[config.mk]
export PLATFORM = asap7
export DESIGN_NAME = pcd_sequence_decode
export DESIGN_NICKNAME = d
export VERILOG_FILES = /design/src/rtl/pcd_sequence_decode.sv
export SDC_FILE = /design/constraint.sdc
export NUM_CORES = 1
export LEC_CHECK = 0
export BUFFER_PORTS_ARGS = -buffer_cell BUFx4_ASAP7_75t_R
export CORE_MARGIN = 0.75
export CORE_UTILIZATION = 35
export CORNER = BC
export DETAILED_ROUTE_END_ITERATION = 8
export MAX_ROUTING_LAYER = M5
export PLACE_DENSITY = 0.5
export SLEW_MARGIN = 20
export SYNTH_ARGS = -nofsm -noshare
export SYNTH_HDL_FRONTEND = slang
export SYNTH_SLANG_ARGS = --single-unit
[constraint.sdc]
# times in ps, capacitances in fF
create_clock -name clk -period 350 [get_ports clk]
set_input_delay 35 -clock clk [delete_from_list [all_inputs] [get_ports clk]]
set_output_delay 35 -clock clk [all_outputs]
set_load 0.5 [all_outputs]
[src/rtl/pcd_sequence_decode.sv]
// Modified-Miller (ISO/IEC 14443A PCD->PICC) sequence decoder: X/Y/Z to soc/data/eoc/error events.
// Optional sequence monitor outputs enabled by defining SEQ_DECODE_SEQ_OUT_EN.
//
// state     | meaning
// ----------+-----------------------------------------------------------------
// ST_IDLE   | no frame; first pause edge gives soc
// ST_ACTIVE | in frame; each identified sequence releases the previous bit
// ST_ERR    | illegal sequence seen; keep tracking until Y after Z/Y ends frame
module pcd_sequence_decode #(
   parameter int BIT_LEN = 128
) (
   input  logic       clk,
   input  logic       rst_n,
   input  logic       pause_n_synchronised,
   output logic       soc,
   output logic       eoc,
   output logic       data,
   output logic       data_valid,
   output logic       error
`ifdef SEQ_DECODE_SEQ_OUT_EN
   ,
   output logic       seq_valid,
   output logic [1:0] seq_type
`endif
);

   localparam int CW = $clog2(BIT_LEN);
   localparam int Q  = BIT_LEN / 4;
   localparam logic [CW-1:0] C_Q     = CW'(Q);
   localparam logic [CW-1:0] C_3Q    = CW'(3 * Q);
   localparam logic [CW-1:0] C_3Q_M1 = CW'(3 * Q - 1);
   localparam logic [CW-1:0] C_HALF  = CW'(BIT_LEN / 2);
   localparam logic [CW-1:0] C_LAST  = CW'(BIT_LEN - 1);

   typedef enum logic [1:0] {ST_IDLE, ST_ACTIVE, ST_ERR} state_t;
   typedef enum logic [1:0] {SEQ_Z = 2'd0, SEQ_X = 2'd1, SEQ_Y = 2'd2, SEQ_SOC = 2'd3} seq_t;

   state_t        state, state_nxt;
   seq_t          prev, prev_nxt;
   seq_t          id_seq;
   logic [CW-1:0] cnt, cnt_nxt;
   logic          pause_seen, ps_nxt;
   logic          pin_q;
   logic          err_pend, err_pend_nxt;
   logic          soc_nxt, eoc_nxt, data_nxt, dv_nxt, err_nxt;
   logic          pause_edge;
   logic          id_vld;
   logic          bad_pause;
`ifdef SEQ_DECODE_SEQ_OUT_EN
   logic          sv_nxt;
   logic [1:0]    st_nxt;
`endif

   assign pause_edge = pin_q & ~pause_n_synchronised;

   always_comb begin
      state_nxt    = state;
      prev_nxt     = prev;
      cnt_nxt      = (cnt == C_LAST) ? '0 : cnt + 1'b1;
      ps_nxt       = (cnt == C_LAST) ? 1'b0 : pause_seen;
      err_pend_nxt = 1'b0;
      soc_nxt      = 1'b0;
      eoc_nxt      = 1'b0;
      data_nxt     = 1'b0;
      dv_nxt       = 1'b0;
      err_nxt      = err_pend;
      id_vld       = 1'b0;
      id_seq       = SEQ_Y;
      bad_pause    = 1'b0;
`ifdef SEQ_DECODE_SEQ_OUT_EN
      sv_nxt       = 1'b0;
      st_nxt       = 2'd0;
`endif

      // Sequence classification; every accepted pause resynchronises the bit counter.
      if (state != ST_IDLE) begin
         if (pause_edge) begin
            if (cnt >= C_3Q) begin
               id_vld  = 1'b1;
               id_seq  = SEQ_Z;
               cnt_nxt = '0;
               ps_nxt  = 1'b1;
            end else if (pause_seen) begin
               bad_pause = 1'b1;
            end else if (cnt < C_Q) begin
               id_vld  = 1'b1;
               id_seq  = SEQ_Z;
               cnt_nxt = '0;
               ps_nxt  = 1'b1;
            end else begin
               id_vld  = 1'b1;
               id_seq  = SEQ_X;
               cnt_nxt = C_HALF;
               ps_nxt  = 1'b1;
            end
         end else if (cnt == C_3Q_M1 && !pause_seen) begin
            id_vld = 1'b1;
            id_seq = SEQ_Y;
         end
      end

      case (state)
         ST_IDLE: begin
            cnt_nxt = '0;
            ps_nxt  = 1'b0;
            if (pause_edge) begin
               soc_nxt   = 1'b1;
               state_nxt = ST_ACTIVE;
               prev_nxt  = SEQ_SOC;
               ps_nxt    = 1'b1;
            end
         end
         ST_ACTIVE: begin
            if (bad_pause) begin
               err_nxt   = 1'b1;
               state_nxt = ST_ERR;
            end else if (id_vld) begin
               if (id_seq == SEQ_Y && prev != SEQ_X) begin
                  eoc_nxt   = 1'b1;
                  state_nxt = ST_IDLE;
               end else if (id_seq == SEQ_Z && prev == SEQ_X) begin
                  // The pending X still goes out; the error follows it one cycle later.
                  dv_nxt       = 1'b1;
                  data_nxt     = 1'b1;
                  err_pend_nxt = 1'b1;
                  prev_nxt     = SEQ_Z;
                  state_nxt    = ST_ERR;
               end else begin
                  if (prev != SEQ_SOC) begin
                     dv_nxt   = 1'b1;
                     data_nxt = (prev == SEQ_X);
                  end
                  prev_nxt = id_seq;
               end
            end
         end
         ST_ERR: begin
            if (id_vld) begin
               if (id_seq == SEQ_Y && (prev == SEQ_Z || prev == SEQ_Y)) begin
                  eoc_nxt   = 1'b1;
                  state_nxt = ST_IDLE;
               end else begin
                  prev_nxt = id_seq;
               end
            end
         end
         default: state_nxt = ST_IDLE;
      endcase

`ifdef SEQ_DECODE_SEQ_OUT_EN
      if (state == ST_IDLE) begin
         sv_nxt = pause_edge;
         st_nxt = 2'd0;
      end else begin
         sv_nxt = id_vld;
         st_nxt = id_vld ? id_seq : 2'd0;
      end
`endif
   end

   always_ff @(posedge clk) begin
      if (!rst_n) begin
         state      <= ST_IDLE;
         prev       <= SEQ_SOC;
         cnt        <= '0;
         pause_seen <= 1'b0;
         pin_q      <= 1'b0;
         err_pend   <= 1'b0;
         soc        <= 1'b0;
         eoc        <= 1'b0;
         data       <= 1'b0;
         data_valid <= 1'b0;
         error      <= 1'b0;
`ifdef SEQ_DECODE_SEQ_OUT_EN
         seq_valid  <= 1'b0;
         seq_type   <= 2'd0;
`endif
      end else begin
         state      <= state_nxt;
         prev       <= prev_nxt;
         cnt        <= cnt_nxt;
         pause_seen <= ps_nxt;
         pin_q      <= pause_n_synchronised;
         err_pend   <= err_pend_nxt;
         soc        <= soc_nxt;
         eoc        <= eoc_nxt;
         data       <= data_nxt;
         data_valid <= dv_nxt;
         error      <= err_nxt;
`ifdef SEQ_DECODE_SEQ_OUT_EN
         seq_valid  <= sv_nxt;
         seq_type   <= st_nxt;
`endif
      end
   end

endmodule

[Word-level counts from Yosys, hierarchy flattened]
Index checks and enable logic that the tools add are counted.
W data, S select, Z words.
Operators by class
  add/subtract/negate cells: 1
  $lt $le $gt $ge: 2
  equality and inequality tests: 18
  multiplexer cells: 56
  bitwise logic cells: 5
  reductions and logical operators: 16
Operators by type and width (number)
  $mux W7: 6
  $mux W2: 18
  $mux W1: 29
  $ne A2 B2 Y1 const B: 8
  $eq A7 B7 Y1 const B: 2
  $pmux W2 S3: 2
  $add A7 B1 Y7 const B: 1
  $ge A7 B7 Y1 const B: 1
  $lt A7 B6 Y1 const B: 1
  $reduce_and A7 Y1: 1
  $eq A2 B2 Y1 const B: 3
  $logic_not A2 Y1: 3
  $reduce_and A5 Y1: 1
  $reduce_or A5 Y1: 1
  $eq A2 B1 Y1 const B: 2
  $logic_and A1 B1 Y1: 4
  $ne A4 B4 Y1 const B: 1
  $not A1 Y1: 4
  $ne A3 B3 Y1 const B: 1
  $reduce_bool A3 Y1: 1
  $ne A2 B1 Y1 const B: 1
  $pmux W1 S2: 1
  $reduce_and A2 Y1: 1
  $reduce_bool A2 Y1: 1
  other kinds (4): 4
Storage, ports and cells
  register bits after elaboration: 19
  bits of input ports: 3
  output and inout bits: 5

[Logic depth before layout (Yosys ltp)]
Gate-level depths: netlist of run 1.
  depth after elaboration: 13
  depth in mapped cells: 6
  mapped depth without buffers: 5

[Worst setup path after synthesis of run 1]
No wires, ideal clock.
  path kind: register to register
  start: register cnt[0]
  end: register err_pend
  library setup time: 15.4 ps
  arrival time: 182.1 ps
  data required time: 334.6 ps
  slack: 152.6 ps
  stages on the path, launching flop included: 6
  path buffers: 0
  cells stage by stage: DFFHQNx1 OR5x1 OR3x2 AOI21x1 AND4x2 AND4x2
On the way
  longest elaborated chain between the ends: 9
  elaborated cells between the ends (all ways): 23
RTL lines
  start, declared: RTL line 41  | logic [CW-1:0] cnt, cnt_nxt;
  start signal, assigned: RTL line 181  | cnt <= cnt_nxt;
  $lt A7 B6 Y1: RTL line 85  | end else if (cnt < C_Q) begin
  $mux W1: RTL line 85
  $mux W2: RTL line 83  | end else if (pause_seen) begin
  $mux W2: RTL line 78  | if (cnt >= C_3Q) begin
  $mux W2: RTL line 77  | if (pause_edge) begin
  $mux W2: RTL line 76  | if (state != ST_IDLE) begin
  $eq A2 B2 Y1 or $logic_not A2 Y1 (tied branches): RTL line 118, 121
  $logic_and A1 B1 Y1, on equally long branches: RTL line 118, 121
  $reduce_or A5 Y1 (no line) or $mux W1 (tied branches)
  end signal, assigned: RTL line 184  | err_pend <= err_pend_nxt;
  end, declared: RTL line 44  | logic err_pend, err_pend_nxt;
Parallel ways exist; a longest one is shown, timed or not.
A chain may end at the register's enable or synchronous reset.

[Worst setup path after layout of run 1]
Same ends and word-level chain as after synthesis.

==> results.ini, run 1 <==
[synthesis]
synth_cells=112
synth_cell_types=27
synth_area_leaders=DFFHQNx1 38%, OA21x2 6.3%, NAND2x1 6.0%
yosysTopAreaCell=DFFHQNx1
syn-cell-area_sq_um=14.6
yosys.area.top_type_share_pct=38.0
ys_warn_count=1
synthFlopType=DFFHQNx1
synthesis.nets=115
yosys_register_bits=19
avgSynthCellArea_sq_um=0.130
ys_seq_area_share_pct=38.0
async_reset_ff_share_pct=0

[floorplanning]
die_y_um=7.95
dieArea_sq_um=63.3
io_pins=8
start_util_pct=36.5
die-width_um=7.95
core_area_sq_um=39.9
rows=23

[finish]
antenna_cells=0
nFillCells=190
regArea_sq_um=5.54
final_area_sq_um=16.7
multi_input_area_sq_um=8.15
drive_gt1_share_pct=39.0
area_delta_synth_final_pct=14.4
nNetsFinal=122

[setup_path]
slowest_delay_ps=51
end_kind=flop
reg2reg_from=cnt[0]$_SDFF_PP0_
critPathMaxFanout=5
path_common_cell=AND4x2
worstSetupStartpointType=flop
rr_worst_depth=5
worstPathArrival_ps=230
r2r_slack_ps=147
r2r_end=err_pend$_SDFF_PP0_
crit_chain=OR5x1 > OR3x2 > AOI21x1 > AND4x2 > AND4x2
critPathRequiredTime_ps=377
worst_path_max_delay_cell=DFFHQNx1
crit_type=reg -> reg

[placed_design]
pre_cts_slack_ps=146
placed_area_sq_um=16.2
place.gp.congestion=0.516
hpwl_um=182
io_buffer_count=7

[route]
first_pass_iters=2
drc=0
routed_wirelength_um=236
vias=944
wl_per_cell_um=1.44
viasPerCell=5.76
drtIter0Drc=30
antenna_left=0

[global_routing]
grt_max_degree=12
grt_usage_pct=6.68
globalRoutem2Util_pct=11.7
grt_use_m3_pct=9.68
grt_pass1_vias=824
grt_most_used_layer=M2
grt_first_pass_wirelength_um=381
grt_use_m4_pct=1.52
overflow=0

[sta]
hold_slack_ps=16.0
layout_setup_ws_ps=147
setup_viol=0
fin_worst_skew_ps=2.49
period_minus_slack_ps=203
clock.fmax_mhz=4920
final_hold_viol_count=0
fin_crit_sh_pct=58.0
report.final.slew_viol_count=0
setup_tns_ps=0
max_slew_margin_pct=82.8
rsz0062_at_grt=no
worstMarginPinSlew_ps=55.0

[clock_network]
htree_levels=1
numCtsBuffers=3
cts_resized=0
clkLatencyLatePin_ps=34
cts_tree=done
cts_setup_buffers=0
clkSinkCount=19
hold_buffers=0
path_clk_slew_ps=25
clk_path_buf_depth=2
cts_root_buf=BUFx2

[pwr]
peakVddDrop_mv=2.22
leakage_nw=10.4
p_per_area_nw_per_um2=9260

[hold_path]
hold_end=prev[0]$_SDFFE_PN1P_
min-delay-start=rst_n
hold_depth=2
hold_class=in -> reg

[run_status]
status=complete, no violations

[run]
drv_cap=0

-- flip-flops by register name, indices dropped and copies added (netlist names) --
signal      count
data            1
soc             1
err_pend        1
data_valid      1
pin_q           1
eoc             1
pause_seen      1
state           2
error           1
prev            2
cnt             7
-- worst max-delay path, delay by kind of cell (launching register included) --
family             cells  cell delay (ps)
and+or+nand+nor        4              132
DFF                    1               51
AOI/OAI and AO/OA      1               12
-- layout make-up --
class                           count  area share, %
Inverter                           11           2.88
Multi-Input combinational cell     77           48.9
Timing Repair Buffer                7           4.28
Sequential cell                    19           33.2
Clock buffer                        4           2.71
Tap cell                           46           8.04
-- metrics by stage --
| step | instances | util [%] | total power [mW] |
|---|---|---|---|
| 6_report | 164 | 41.8 | 0.154 |
| 5_1_grt | 164 | 41.8 | 0.159 |
| 4_1_cts | 164 | 41.8 | 0.155 |
| 3_5_place_dp | 160 | 40.7 | 0.101 |
| 3_3_place_gp | 160 | 40.7 | 0.101 |
| 2_1_floorplan | 112 | - | 0.0986 |
-- placed cells by master (no fill, tap or decap), drive strengths merged --
master | netlist | routed
DFFHQN | 19 | 19
XNOR2 | 2 | 2
OR2 | 5 | 5
AO31 | 2 | 2
NOR2 | 5 | 5
OR5 | 1 | 1
AND2 | 7 | 7
AO21 | 5 | 5
XOR2 | 2 | 2
OA21 | 9 | 9
OA31 | 1 | 1
OR3 | 4 | 4
OAI21 | 5 | 5
OR4 | 3 | 3
AND3 | 9 | 9
BUF | 5 | 11
OA211 | 2 | 2
AND4 | 3 | 3
AOI21 | 1 | 1
AOI221 | 1 | 1
NAND2 | 10 | 10
INV | 11 | 11
-- Yosys cell counts (3+ instances only) --
master and count:
NAND2x1 10, AO21x1 5, AND2x2 7, OAI21x1 5, DFFHQNx1 19, OR2x2 4, OA21x2 9, INVx1 11
BUFx2 4, OR3x1 3, AND3x1 9, NOR2x1 5
-- per-layer routing --
layer	wire length, um	vias up
M7	0	-
M6	0	0
M5	6	0
M4	18	6
M3	112	39
M2	98	507
M1	-	392
-- worst max-delay path by stage --
| stage | start | end | slack, ps | cells past startpoint |
|---|---|---|---|---|
| floorplan | cnt[0]$_SDFF_PP0_ | err_pend$_SDFF_PP0_ | 153 | 5 |
| global placement | cnt[0]$_SDFF_PP0_ | err_pend$_SDFF_PP0_ | 148 | 5 |
| detailed placement | cnt[0]$_SDFF_PP0_ | err_pend$_SDFF_PP0_ | 146 | 5 |
| CTS | cnt[0]$_SDFF_PP0_ | err_pend$_SDFF_PP0_ | 147 | 5 |
| global route | cnt[0]$_SDFF_PP0_ | err_pend$_SDFF_PP0_ | 141 | 5 |
| finish | cnt[0]$_SDFF_PP0_ | err_pend$_SDFF_PP0_ | 147 | 5 |
-- cells by family after synthesis --
logic type	after synthesis	share of synthesized area, %
buffers and inverters	16	6.10
AND/OR/NAND/NOR	47	29.7
XOR/XNOR	4	4.40
AO/OA/AOI/OAI	26	21.8
flip-flops	19	38.0
-- power by group --
group / total, mW / switching (mW) / leakage [nW] / internal, mW
logic: 0.0130 / 0.00691 / 7.02 / 0.00611
registers: 0.0842 / 0.00169 / 3.04 / 0.0825
clock network: 0.0572 / 0.0262 / 0.359 / 0.0309
total: 0.154 / 0.0348 / 10.4 / 0.120
Note: power is estimated with default switching activity, not from simulation.
==> inputs of run 2 (changes only) <==
clock period = 210 ps   (was 350 ps; I/O delays follow)
==> run 2 against run 1 <==
Net effect:
- hold slack got worse by 13 ps
- design area rose by 4.2%
- sequential power rose by 66%
- register-to-register slack got worse by 130 ps
- count of clock-buffer cells in the layout did not move
- core utilization rose by 1.8 points
- sequential share of layout area fell by 1.3 points
- clock skew rose by 0.41 ps
==> results.ini, run 2 (synthesis gave the netlist of run 1 again) <==
[run_status]
status=complete, no violations

[sta]
final_hold_viol_count=0  ; unchanged
period_minus_slack_ps=192  ; -11.3 ps
worstMarginPinSlew_ps=56.6  ; +1.59 ps
clock.fmax_mhz=5210  ; +5.9%
fin_crit_sh_pct=91.4  ; +33 points
report.final.slew_viol_count=0  ; unchanged
setup_viol=0  ; unchanged
layout_setup_ws_ps=18.2  ; -129 ps
max_slew_margin_pct=82.3  ; -0.50 points
setup_tns_ps=0  ; unchanged
rsz0062_at_grt=no
fin_worst_skew_ps=2.90  ; +0.407 ps

[clock_network]
cts_setup_buffers=0  ; unchanged
clk_path_buf_depth=2  ; unchanged
cts_tree=done
numCtsBuffers=3  ; unchanged
hold_buffers=0  ; unchanged
cts_resized=0  ; unchanged
htree_levels=1  ; unchanged
clkLatencyLatePin_ps=35  ; about the same
path_clk_slew_ps=27  ; +2 ps
clkSinkCount=19  ; unchanged
cts_root_buf=BUFx2

[finish]
largest_reg_flops=7  ; unchanged
final_area_sq_um=17.4  ; +4.2%
multi_input_area_sq_um=8.15  ; unchanged
regArea_sq_um=5.54  ; unchanged
drive_gt1_share_pct=42.9  ; +3.9 points
nFillCells=207  ; +8.9%
largestRegisters=cnt: 7 flops, prev: 2 flops, state: 2 flops
final_common_cell=DFFHQNx1
instances_no_fill=172  ; +4.9%
area_delta_synth_final_pct=19.2
antenna_cells=0  ; unchanged
final_cell_mix=19 x DFFHQNx1, 11 x INVx1, 10 x NAND2x1
nNetsFinal=130  ; +6.6%
max_flop_register=cnt

[route]
wl_per_cell_um=1.46  ; +1.4%
drc=0  ; unchanged
first_pass_iters=2  ; unchanged
viasPerCell=5.52  ; -4.0%
antenna_left=0  ; unchanged
routed_wirelength_um=251  ; +6.4%
drtIter0Drc=30  ; unchanged
vias=950  ; +0.64%

[setup_path]
worst_path_max_delay_cell=DFFHQNx1
crit_type=reg -> reg
path_common_cell=AND4x2
cp_top_family=simple AND/OR/NAND/NOR gates
end_kind=flop
slowest_delay_ps=47  ; -4 ps
critical_path_buf_inv_count=0  ; unchanged
worstPathArrival_ps=219  ; -11 ps
critPathMaxFanout=4  ; -1
worstSetupStartpointType=flop
critPathRequiredTime_ps=237  ; -140 ps
crit_chain=OR5x1 > OR3x2 > AOI21x1 > AND4x2 > AND4x2

[global_routing]
overflow=0  ; unchanged
grt_usage_pct=7.23  ; +0.55 points
grt_max_degree=12  ; unchanged
grt_first_pass_wirelength_um=419  ; +10%
grt_pass1_vias=910  ; +10%

[placed_design]
io_buffer_count=7  ; unchanged
place.gp.congestion=0.515  ; -0.16%
pre_cts_slack_ps=17.5  ; -129 ps
hpwl_um=193  ; +6.2%
placed_area_sq_um=16.9  ; +4.3%
dp.cells=168  ; +5.0%

[floorplanning]
core_area_sq_um=39.9  ; unchanged
rows=23  ; unchanged
io_pins=8  ; unchanged
start_util_pct=36.5  ; unchanged
die-width_um=7.95  ; unchanged
die_y_um=7.95  ; unchanged
dieArea_sq_um=63.3  ; unchanged

[pwr]
pwr-share-comb_pct=9.5  ; +1.1 points
p_seq_share_pct=53.1  ; -1.4 points
p_per_area_nw_per_um2=15100  ; +63%
peakVddDrop_mv=3.36  ; +52%
p_sw_share_pct=23.3  ; +0.75 points
clockPowerShare_pct=37.4  ; +0.4 points
total_power_uw=263  ; +70%
leakage_nw=11.4  ; +9.7%
p_switching_uw=61.2  ; +76%
intPower_uw=201  ; +69%

[hold_path]
hold_class=in -> reg

[run]
drv_cap=0  ; unchanged

-- run 2: cell types whose count changed in the layout (fill, tap and decap cells not counted), sizes merged --
cell  previous run  this run
BUF             11        19
-- run 2: layout make-up --
class | count | area share [%]
Multi-Input combinational cell | 77 | 46.9
Timing Repair Buffer | 15 | 8.14
Tap cell | 46 | 7.72
Clock buffer | 4 | 2.60
Inverter | 11 | 2.77
Sequential cell | 19 | 31.9
-- run 2: metrics by stage --
step | hold WS [ps] | utilization, %
global placement | 40.6 | 42.4
global route | 2.76 | 43.6
CTS | 1.21 | 43.6
detailed placement | 40.8 | 42.4
floorplan | 24.0 | -
finish | 2.85 | 43.6
-- run 2: final timing paths --
kind,end,cells after the start,startpoint,slack [ps]
setup / recovery,err_pend$_SDFF_PP0_,5,cnt[2]$_SDFF_PP0_,18
setup reg to reg,err_pend$_SDFF_PP0_,5,cnt[2]$_SDFF_PP0_,18
hold reg to reg,error$_SDFF_PN0_,2,err_pend$_SDFF_PP0_,44
hold / removal,prev[0]$_SDFFE_PN1P_,2,rst_n,3
-- run 2: per-layer routing --
metal | wire [um] | global-route usage (%) | vias to the layer above
M7 | 0 | - | -
M4 | 12 | 1.38 | 5
M2 | 117 | 13.2 | 505
M6 | 0 | - | 0
M3 | 117 | 10.6 | 32
M5 | 2 | 1.74 | 0
M1 | - | - | 408
-- run 2: power groups by stage --
stage	combinational, mW	sequential (mW)	clock, mW
2_1_floorplan	0.0197	0.145	0
3_3_place_gp	0.0251	0.145	0
3_5_place_dp	0.0249	0.145	0
4_1_cts	0.0250	0.140	0.0983
5_1_grt	0.0261	0.140	0.102
6_report	0.0249	0.140	0.0982
==> inputs of run 3 (changes only) <==
CORE_UTILIZATION = 58   (was 35)
PLACE_DENSITY = 0.78   (was 0.5)
==> run 3 against run 2 <==
Net effect:
- register-to-register slack better by 2 ps
- final cell count is 5.8% lower
- sequential share of layout area is 0.54 points higher
- critical path depth is 1 higher
- sequential power hardly changed
- via count is 5.9% higher
- first-iteration DRC count is 47% lower
- fmax is 1.0% higher
- combinational power is 2% higher
- wire length is 7.6% lower
- flip-flop and latch count stayed put
- design area is 1.7% lower
==> results.ini, run 3 (synthesis gave the netlist of run 1 again) <==
[clock_network]
clkLatencyLatePin_ps=34  ; about the same
numCtsBuffers=3  ; unchanged
cts_resized=0  ; unchanged
cts_tree=done
cts_setup_buffers=0  ; unchanged
htree_levels=1  ; unchanged
cts_root_buf=BUFx2
path_clk_slew_ps=24  ; -2 ps
hold_buffers=0  ; unchanged
clkSinkCount=19  ; unchanged
clk_path_buf_depth=2  ; unchanged

[finish]
max_flop_register=cnt
nFillCells=122  ; -41%
final_cell_mix=19 x DFFHQNx1, 11 x INVx1, 10 x NAND2x1
area_delta_synth_final_pct=17.2
post-route-util_pct=70.8  ; +27 points
nNetsFinal=130  ; unchanged
multi_input_area_sq_um=8.15  ; unchanged
instances_no_fill=162  ; -5.8%
final_common_cell=DFFHQNx1
regArea_sq_um=5.54  ; unchanged
drive_gt1_share_pct=42.9  ; unchanged
antenna_cells=0  ; unchanged
largest_reg_flops=7  ; unchanged
largestRegisters=cnt: 7 flops, prev: 2 flops, state: 2 flops

[sta]
worstMarginPinSlew_ps=54.2  ; -2.44 ps
fin_crit_sh_pct=90.4  ; -0.91 points
setup_viol=0  ; unchanged
rsz0062_at_grt=no
setup_tns_ps=0  ; unchanged
clock.fmax_mhz=5260  ; +1.0%
fin_worst_skew_ps=2.43  ; -0.470 ps
max_slew_margin_pct=83.1  ; +0.76 points
period_minus_slack_ps=190  ; -1.91 ps
report.final.slew_viol_count=0  ; unchanged
final_hold_viol_count=0  ; unchanged

[placed_design]
place.gp.congestion=0.511  ; -0.76%
io_buffer_count=7  ; unchanged
hpwl_um=182  ; -5.7%
dp.cells=158  ; -6.0%

[route]
vias=1006  ; +5.9%
first_pass_iters=2  ; unchanged
wl_per_cell_um=1.43  ; -1.9%
viasPerCell=6.21  ; +12%
antenna_left=0  ; unchanged
drtIter0Drc=16  ; -47%
drc=0  ; unchanged
routed_wirelength_um=232  ; -7.6%

[setup_path]
end_kind=flop
slowest_delay_ps=46  ; about the same
worst_path_max_delay_cell=DFFHQNx1
crit_chain=OR5x1 > BUFx3 > OR4x2 > AOI221x1 > AO21x1 > OA21x2
crit_type=reg -> reg
critPathRequiredTime_ps=237  ; about the same
worstSetupStartpointType=flop
worstPathArrival_ps=217  ; -2 ps
critPathMaxFanout=4  ; unchanged

[floorplanning]
die_y_um=6.51  ; -18%
rows=18  ; -22%
dieArea_sq_um=42.4  ; -33%
die-width_um=6.51  ; -18%
start_util_pct=60.4  ; +24 points
core_area_sq_um=24.1  ; -39%
io_pins=8  ; unchanged

[global_routing]
grt_first_pass_wirelength_um=394  ; -6.0%
grt_usage_pct=9.76  ; +2.5 points
grt_max_degree=12  ; unchanged
overflow=0  ; unchanged
grt_pass1_vias=931  ; +2.3%

[pwr]
peakVddDrop_mv=8.35  ; +150%
p_per_area_nw_per_um2=15200  ; +0.50%
leakage_nw=11.4  ; unchanged

[run_status]
status=complete, no violations

[run]
drv_cap=0  ; unchanged

[hold_path]
hold_class=in -> reg

-- run 3: final cells by class --
| cell class | count | share of cell area [%] |
|---|---|---|
| clock buffers | 4 | 2.65 |
| inverters | 11 | 2.82 |
| multi-input cells | 77 | 47.7 |
| flip-flops and latches | 19 | 32.4 |
| well taps | 36 | 6.14 |
| repair buffers | 15 | 8.28 |
-- run 3: layer usage --
layer / vias to the layer above / global-route usage (%) / routed length [um]
M7: - / - / 0
M6: 0 / - / 0
M5: 0 / 2.62 / 4
M4: 8 / 2.02 / 17
M3: 55 / 15.8 / 116
M2: 535 / 15.9 / 93
M1: 408 / - / -
-- run 3: path summary, 6_finish.rpt --
check	startpoint	endpoint	slack, ps	depth (start not counted)
worst max-delay path	cnt[2]$_SDFF_PP0_	prev[1]$_SDFFE_PN1P_	20	6
worst min-delay path	rst_n	prev[0]$_SDFFE_PN1P_	2	2
worst max register to register	cnt[2]$_SDFF_PP0_	prev[1]$_SDFFE_PN1P_	20	6
worst min register to register	err_pend$_SDFF_PP0_	error$_SDFF_PN0_	43	2
-- run 3: critical path: cells and delay by family (launching register included) --
| kind | cells | cell delay [ps] |
|---|---|---|
| AOI/OAI and AO/OA | 3 | 50 |
| buffers and inverters | 1 | 18 |
| DFF | 1 | 46 |
| and+or+nand+nor | 2 | 69 |
-- run 3: metrics by stage --
step / total power [mW] / instance area [sq um] / setup WS, ps / hold WS [ps]
global route: 0.266 / 17.1 / 14.7 / 0.707
finish: 0.260 / 17.1 / 20.1 / 1.82
detailed placement: 0.170 / 16.6 / 18.7 / 40.7
floorplan: 0.164 / 14.6 / 12.6 / 24.0
global placement: 0.170 / 16.6 / 20.7 / 40.6
CTS: 0.261 / 17.1 / 20.4 / 0.935
-- run 3: power breakdown --
part	switching [mW]	internal (mW)
Clock	0.0436	0.0515
Combinational	0.0132	0.0122
Sequential	0.00163	0.138
Total	0.0584	0.201
